### src/rtl/regfile_write_arbiter_pkg.sv
// Shared types and defaults for the register-file write-port arbiter.
package regfile_arb_pkg;

    localparam int DEF_DATA_W = 32;
    localparam int DEF_ADDR_W = 5;
    localparam int DEF_NREGS  = 32;

    // Register index that is hard-wired to zero and never written.
    localparam int ZERO_REG = 0;

    typedef enum logic {
        ST_INIT = 1'b0,
        ST_RUN  = 1'b1
    } arb_state_e;

endpackage

### src/rtl/regfile_write_arbiter_rr_arb2.sv
// Two-way round-robin arbiter; after a grant the pointer favours the other requester.
module rr_arb2 (
    input  logic       clk,
    input  logic       rst,
    input  logic [1:0] req,
    input  logic       advance,
    output logic [1:0] gnt
);

    logic ptr_q;
    logic ptr_d;

    always_comb begin
        gnt   = 2'b00;
        ptr_d = ptr_q;
        case (req)
            2'b01:   gnt = 2'b01;
            2'b10:   gnt = 2'b10;
            2'b11:   gnt = ptr_q ? 2'b10 : 2'b01;
            default: gnt = 2'b00;
        endcase
        // Granting index 0 moves the pointer to 1 and vice versa.
        if (advance && (gnt != 2'b00)) begin
            ptr_d = gnt[0];
        end
    end

    always_ff @(posedge clk) begin
        if (rst) begin
            ptr_q <= 1'b0;
        end else begin
            ptr_q <= ptr_d;
        end
    end

endmodule

### src/rtl/regfile_write_arbiter.sv
// Shares the register-file write port between ALU (req0) and load (req1) writeback.
// Define REGFILE_CLEAR_EN to zero every register in a post-reset clear sequence.
module regfile_write_arbiter
    import regfile_arb_pkg::*;
#(
    parameter int DATA_W = DEF_DATA_W,
    parameter int ADDR_W = DEF_ADDR_W,
    parameter int NREGS  = DEF_NREGS
) (
    input  logic              clk,
    input  logic              rst,
    input  logic              req0_valid,
    input  logic [ADDR_W-1:0] req0_addr,
    input  logic [DATA_W-1:0] req0_data,
    output logic              req0_ready,
    input  logic              req1_valid,
    input  logic [ADDR_W-1:0] req1_addr,
    input  logic [DATA_W-1:0] req1_data,
    output logic              req1_ready,
    output logic              rf_we,
    output logic [ADDR_W-1:0] rf_wa,
    output logic [DATA_W-1:0] rf_wd,
    output logic              init_busy
);

    if ((NREGS < 1) || (NREGS > (1 << ADDR_W))) begin : g_nregs_check
        $error("NREGS must lie in 1..2**ADDR_W");
    end

    logic              run;
    logic [1:0]        arb_req;
    logic [1:0]        gnt;
    logic              xfer;
    logic [ADDR_W-1:0] win_addr;
    logic [DATA_W-1:0] win_data;

    logic              we_q, we_d;
    logic [ADDR_W-1:0] wa_q, wa_d;
    logic [DATA_W-1:0] wd_q, wd_d;

`ifdef REGFILE_CLEAR_EN
    localparam logic [ADDR_W-1:0] LAST_REG = ADDR_W'(NREGS - 1);

    arb_state_e        state_q, state_d;
    logic [ADDR_W-1:0] clr_cnt_q, clr_cnt_d;

    always_comb begin
        state_d   = state_q;
        clr_cnt_d = clr_cnt_q;
        case (state_q)
            ST_INIT: begin
                clr_cnt_d = clr_cnt_q + ADDR_W'(1);
                if (clr_cnt_q == LAST_REG) begin
                    state_d = ST_RUN;
                end
            end
            ST_RUN:  state_d = ST_RUN;
            default: state_d = ST_INIT;
        endcase
    end

    always_ff @(posedge clk) begin
        if (rst) begin
            state_q   <= ST_INIT;
            clr_cnt_q <= '0;
        end else begin
            state_q   <= state_d;
            clr_cnt_q <= clr_cnt_d;
        end
    end

    assign init_busy = (state_q == ST_INIT);
    assign run       = (state_q == ST_RUN);
`else
    assign init_busy = 1'b0;
    assign run       = 1'b1;
`endif

    // No grants while in reset or clearing, so readies stay low there.
    assign arb_req = {req1_valid, req0_valid} & {2{run && !rst}};

    rr_arb2 u_arb (
        .clk     (clk),
        .rst     (rst),
        .req     (arb_req),
        .advance (run),
        .gnt     (gnt)
    );

    assign req0_ready = gnt[0];
    assign req1_ready = gnt[1];
    assign xfer       = |gnt;
    assign win_addr   = gnt[1] ? req1_addr : req0_addr;
    assign win_data   = gnt[1] ? req1_data : req0_data;

    always_comb begin
        we_d = 1'b0;
        wa_d = wa_q;
        wd_d = wd_q;
`ifdef REGFILE_CLEAR_EN
        if (state_q == ST_INIT) begin
            we_d = 1'b1;
            wa_d = clr_cnt_q;
            wd_d = '0;
        end
`endif
        // Writes to the zero register are accepted but never reach the file.
        if (xfer && (win_addr != ADDR_W'(ZERO_REG))) begin
            we_d = 1'b1;
            wa_d = win_addr;
            wd_d = win_data;
        end
    end

    always_ff @(posedge clk) begin
        if (rst) begin
            we_q <= 1'b0;
            wa_q <= '0;
            wd_q <= '0;
        end else begin
            we_q <= we_d;
            wa_q <= wa_d;
            wd_q <= wd_d;
        end
    end

    assign rf_we = we_q;
    assign rf_wa = wa_q;
    assign rf_wd = wd_q;

endmodule

### config.mk
export PLATFORM = ihp-sg13g2
export DESIGN_NAME = regfile_write_arbiter
export DESIGN_NICKNAME = d
export VERILOG_FILES = /design/src/rtl/regfile_write_arbiter_pkg.sv /design/src/rtl/regfile_write_arbiter_rr_arb2.sv /design/src/rtl/regfile_write_arbiter.sv
export SDC_FILE = /design/constraint.sdc
export NUM_CORES = 1
export LEC_CHECK = 0
export ABC_AREA = 0
export BUFFER_PORTS_ARGS = -buffer_cell sg13g2_buf_1
export CORE_ASPECT_RATIO = 0.8
export CORE_MARGIN = 25
export CORE_UTILIZATION = 40
export DETAILED_ROUTE_END_ITERATION = 16
export PLACE_DENSITY_LB_ADDON = 0.05
export SLEW_MARGIN = 15
export SYNTH_ARGS = -nofsm -noshare
export SYNTH_HDL_FRONTEND = slang
export SYNTH_SLANG_ARGS = --single-unit
### constraint.sdc
create_clock -name clk -period 1.4 [get_ports clk]
set_input_delay 0.07 -clock clk [delete_from_list [all_inputs] [get_ports clk]]
set_output_delay 0.07 -clock clk [all_outputs]
set_load 0.05 [all_outputs]
## Word-level counts from Yosys, hierarchy flattened

Index checks and enable logic that the tools add are counted.
Widths: inputs -> output; s select.

- Register bits after elaboration: 39
- Input bits: 78
- Logic and storage cells: 18

- Equality and inequality tests: 3
- Muxes and demuxes: 5
- Bitwise operators: 1
- Reductions and logical operators: 5

Operators by type and width:

| cell | count |
|---|---|
| $mux 32 | 1 |
| $pmux 2 s3 | 1 |
| $mux 5 | 1 |
| $reduce_bool 5->1 | 1 |
| $eq 2x2->1 const B | 2 |
| $and 2x2->2 | 1 |
| $eq 2x1->1 const B | 1 |
| $mux 2 | 1 |
| $reduce_bool 2->1 | 1 |
| $reduce_or 2->1 | 1 |
| $logic_and 1x1->1 | 1 |
| $logic_not 1->1 | 1 |
| $mux 1 | 1 |

## Longest topological paths before layout

- Word-level depth: 8
- Depth in mapped cells: 7

## Cells and area by module

From an unflattened synthesis, not the netlist that was laid out.

- Cell total of the unflattened synthesis: 284
- Area total of the unflattened synthesis: 4,759.2 um^2

Modules (own cells, without submodules):

| module | times used | cells each | area an instance (um^2) |
|---|---|---|---|
| regfile_write_arbiter | 1 | 274 | 4,634.0 |
| rr_arb2 | 1 | 10 | 125.2 |

## Worst setup path before layout

Ideal clock, no wire load.

- Path type: register to register
- Start: register u_arb.ptr_q
- End: register wd_q[0] (netlist: rf_wd[0])
- Arrival: 956 ps
- Data required time: 1,278 ps
- Setup slack: 322 ps
- Cell stages (with the launch flop): 7
- Buffers on the path: 2
- Clock period less this slack: 1,078 ps
- Path through: dfrbpq_1 a21oi_1 and2_1 a22oi_1 buf_4 buf_8 mux2_1

- Elaborated cells on any way between the ends: 7
- Classes of those cells: 4 x mux; 3 x reduce/logical

RTL lines:

| element | line | source |
|---|---|---|
| start: declaration | regfile_write_arbiter_rr_arb2.sv:10 | `logic ptr_q;` |
| start signal: assignment | regfile_write_arbiter_rr_arb2.sv:32 | `ptr_q <= ptr_d;` |
| $mux 2 | regfile_write_arbiter_rr_arb2.sv:19 | `2'b11: gnt = ptr_q ? 2'b10 : 2'b01;` |
| $pmux 2 s3 | regfile_write_arbiter_rr_arb2.sv:16 | `case (req)` |
| named net req0_ready | regfile_write_arbiter.sv:15 | `output logic req0_ready,` |
| $reduce_or 2->1 | regfile_write_arbiter.sv:92 | `assign xfer = \|gnt;` |
| $logic_and 1x1->1 | regfile_write_arbiter.sv:108 | `if (xfer && (win_addr != ADDR_W'(ZERO_REG))) begin` |
| end signal: assignment | regfile_write_arbiter.sv:123 | `wd_q <= wd_d;` |
| end: declaration | regfile_write_arbiter.sv:39 | `logic [DATA_W-1:0] wd_q, wd_d;` |

The timed path passes the listed nets, and every way through them passes these cells.
A chain may end at the register's enable or synchronous reset.

## Worst setup path after layout

- Start: register u_arb.ptr_q
- End: register wd_q[20] (netlist: rf_wd[20])

- Longest elaborated chain between the ends: 5
- Elaborated cells on any way between the ends: 7
- Classes of those cells: 4 x mux; 3 x reduce/logical

Ends and longest elaborated chain:

| element | line | source |
|---|---|---|
| $mux 2 (*) | regfile_write_arbiter_rr_arb2.sv:19 |  |
| $pmux 2 s3 (*) | regfile_write_arbiter_rr_arb2.sv:16 |  |
| $mux 5 | regfile_write_arbiter.sv:93 | `assign win_addr = gnt[1] ? req1_addr : req0_addr;` |
| $reduce_bool 5->1 | regfile_write_arbiter.sv:108 |  |
| $logic_and 1x1->1 | regfile_write_arbiter.sv:108 |  |

Every way passes the cells marked *; elsewhere a longest branch is shown, timed or not.

==> results by group <==
Status
  • Status: finished clean

Placement
  • Routability Congestion: around 0.58
  • Buffers added on ports: 117
  • Pre-CTS setup slack: 210 ps
  • Dpl cells: between 300 and 400
  • Post-DP HPWL: roughly 8000 um

Clock network
  • CTS Hold Bufs: 0
  • Clock Tree Buf Depth: 2
  • PostCTS Resize Cnt: 0
  • Postcts setup bufs: 0
  • CTS tree: built
  • H-tree depth: 3
  • CTS Buf Count: 9
  • Clk sink count: 39
  • Worst-path clk slew: 40 ps
  • Worst skew pair latency: roughly 230 ps
  • Root Buffer: buf_4

Power
  • Pleak: 299 nW
  • Power density over cell area: about 530 mW/mm^2
  • Largest vdd supply drop: between 3 and 4 mV

Drt
  • Vias: around 1.8k
  • DR WL/cell: around 25 um
  • Vias per inst: between 4 and 5
  • Antenna viol nets, final: 0
  • DR iter-0 viols: 63
  • Total routed wirelength: 9230 um
  • 1st-pass router iterations: 4
  • Remaining DRCs: 0

Global routing
  • Pin count of the biggest net entering global routing: 9
  • Gr usage total: 5.65%
  • Global-route wire length before repair: ~14,000 um
  • Vias in the first global route: 2,006
  • GRT overflow: 0
  • Antenna violations before repair: 0

Cells and area
  • Fin nets: 444
  • Antenna Cells: 0
  • Area Growth Syn to Fin: 32.0%
  • Final Non-Filler Cells: between 300 and 400
  • Util after Layout: between 50 and 60%
  • Share of layout cells above drive strength 1: 5.48%

Critical path
  • Setup crit end kind: flop
  • Worst path bufs/invs: 3
  • Crit-path cells: inv_1 -> a21oi_2 -> buf_2 -> buf_2 -> mux2_1 -> mux2_1
  • Startpoint types: flop
  • Cell family with the largest share of critical-path delay: buffers and inverters
  • Max Fanout on Critical Path: 8
  • CP Class: reg2reg
  • CP max stage cell: dfrbpq_1
  • Worst EP arrival: 1260 ps
  • Critical Path RT: between 1500 and 2000 ps
  • Crit path largest cell delay: around 200 ps

Logic synthesis
  • Post-synth cell types: 21
  • Post-synth top cells: mux2_1, dfrbpq_1, nor2b_1
  • Most frequent cell after synthesis: mux2_1
  • Sequential fraction of the synthesis area: between 40 and 50%
  • Synth top area share: a little under half
  • Mapped Area: between 0.003 and 0.004 sq mm
  • Most used flip-flop cell after synthesis: dfrbpq_1
  • Mapped Avg Cell Area: around 21 sq um
  • YS warnings: 1
  • FF+latch count, synth: 39
  • Mapped Cells: ~190
  • Top cells by area, synth: dfrbpq_1, mux2_1, nor2b_1, buf_8, nor2_1
  • Most area-hungry cell type in the Yosys netlist: dfrbpq_1

Timing
  • Final period util: between 80% and 90%
  • Max-fanout violation count: 0
  • Setup Skew: approximately 5.2 ps
  • Max Fclk: just under 0.9 GHz
  • RSZ-0062 raised after global routing: false
  • Tmin final: between 1000 and 1500 ps
  • Final setup TNS: 0 ps
  • Setup-failing EPs final: 0
  • Fin. max-slew vios: 0
  • Hold Vio Cnt, Final: 0
  • Rel. slew slack: between 80 and 90%
  • Least-Margin Pin Slew: approximately 320 ps
  • Final Worst Setup Slack: between 200 and 300 ps

Die
  • Number of cell rows: 23
  • Die ar.: roughly 0.023 sq mm
  • I/O pin count: 119
  • # Taps: 0
  • Core area: approximately 0.0096 sq mm
  • Die X: 162 um
  • Initial Utilization: roughly two fifths
  • Die height: about 140 um

Run
  • MaxCap Viol Count: 0

Min path
  • Hold crit path type: in2reg
## power breakdown
part	switching [mW]	total, mW	internal (mW)
Sequential	0.0321	1.68	1.65
Combinational	0.370	0.628	0.258
Clock	0.248	0.485	0.237
Total	0.650	2.80	2.15
## state kept, by name (all words and copies together), names as in the netlist
signal	count
rf_wd	32
rf_wa	5
rf_we	1
u_arb.ptr_q	1
## metal layers
layer	routed length, um	GRT usage (%)	share of wire [%]	vias up
Metal5	0	0	0	-
Metal4	22	0	0.24	0
Metal3	4480	9.91	49	6
Metal2	4720	13.0	51	754
Metal1	-	-	-	997
## path summary, 6_finish.rpt
path	cells after the start	start	endpoint	slack, ps
max	6	u_arb.ptr_q$_SDFFE_PP0P_	rf_wd[20]$_SDFFE_PP0P_	260
min	4	rst	u_arb.ptr_q$_SDFFE_PP0P_	80
max reg2reg	6	u_arb.ptr_q$_SDFFE_PP0P_	rf_wd[20]$_SDFFE_PP0P_	260
min reg2reg	2	rf_wa[0]$_SDFFE_PP0P_	rf_wa[0]$_SDFFE_PP0P_	320
## placed cells by master, fill, tap and decap left out
cell	instances
nor4_2	1
a21oi_2	1
nor4_1	1
inv_1	5
buf_1	127
nor3_1	3
a21oi_1	4
mux2_1	70
nor2_1	8
tiehi	39
dfrbpq_1	39
and2_1	1
nand2_1	2
buf_2	7
tielo	1
a22oi_1	3
o21ai_1	4
buf_4	10
buf_8	1
nor2b_1	32
nand2b_1	6
## stage by stage
| stage | power [mW] | hold WS [ps] | instance area, sq um |
|---|---|---|---|
| after floorplan | 2.17 | 189 | 4260 |
| after global placement | 2.33 | 300 | 5120 |
| after detailed placement | 2.34 | 306 | 5120 |
| after CTS | 2.83 | 68.2 | 5260 |
| after global routing | 2.93 | 89.9 | 5260 |
| final | 2.80 | 76.4 | 5260 |
## kinds of logic (layout without fill, tap and decap cells)
logic type,Yosys count,count (layout),share of synthesized area [%]
simple gates,54,54,12.2
compound gates,12,12,3.00
other cells,2,40,0.364
buf+inv,17,150,4.60
mux,70,70,31.9
flops,39,39,48.0
## worst reg2reg max path: stages, from the launching register on
cell      delay, ps
dfrbpq_1        200
inv_1            40
a21oi_2         140
buf_2           170
buf_2           160
mux2_1          190
mux2_1          120
## layout make-up
| type | instances | area [sq um] |
|---|---|---|
| inverter | 4 | 21.8 |
| clock buffer | 9 | 131 |
| multi-input combinational | 136 | 1880 |
| clock inverter | 1 | 5.44 |
| sequential | 39 | 1910 |
| tie | 40 | 290 |
| timing repair buffer | 136 | 1020 |
| fill | 548 | 4380 |
Power figures use the tool's default switching activity.
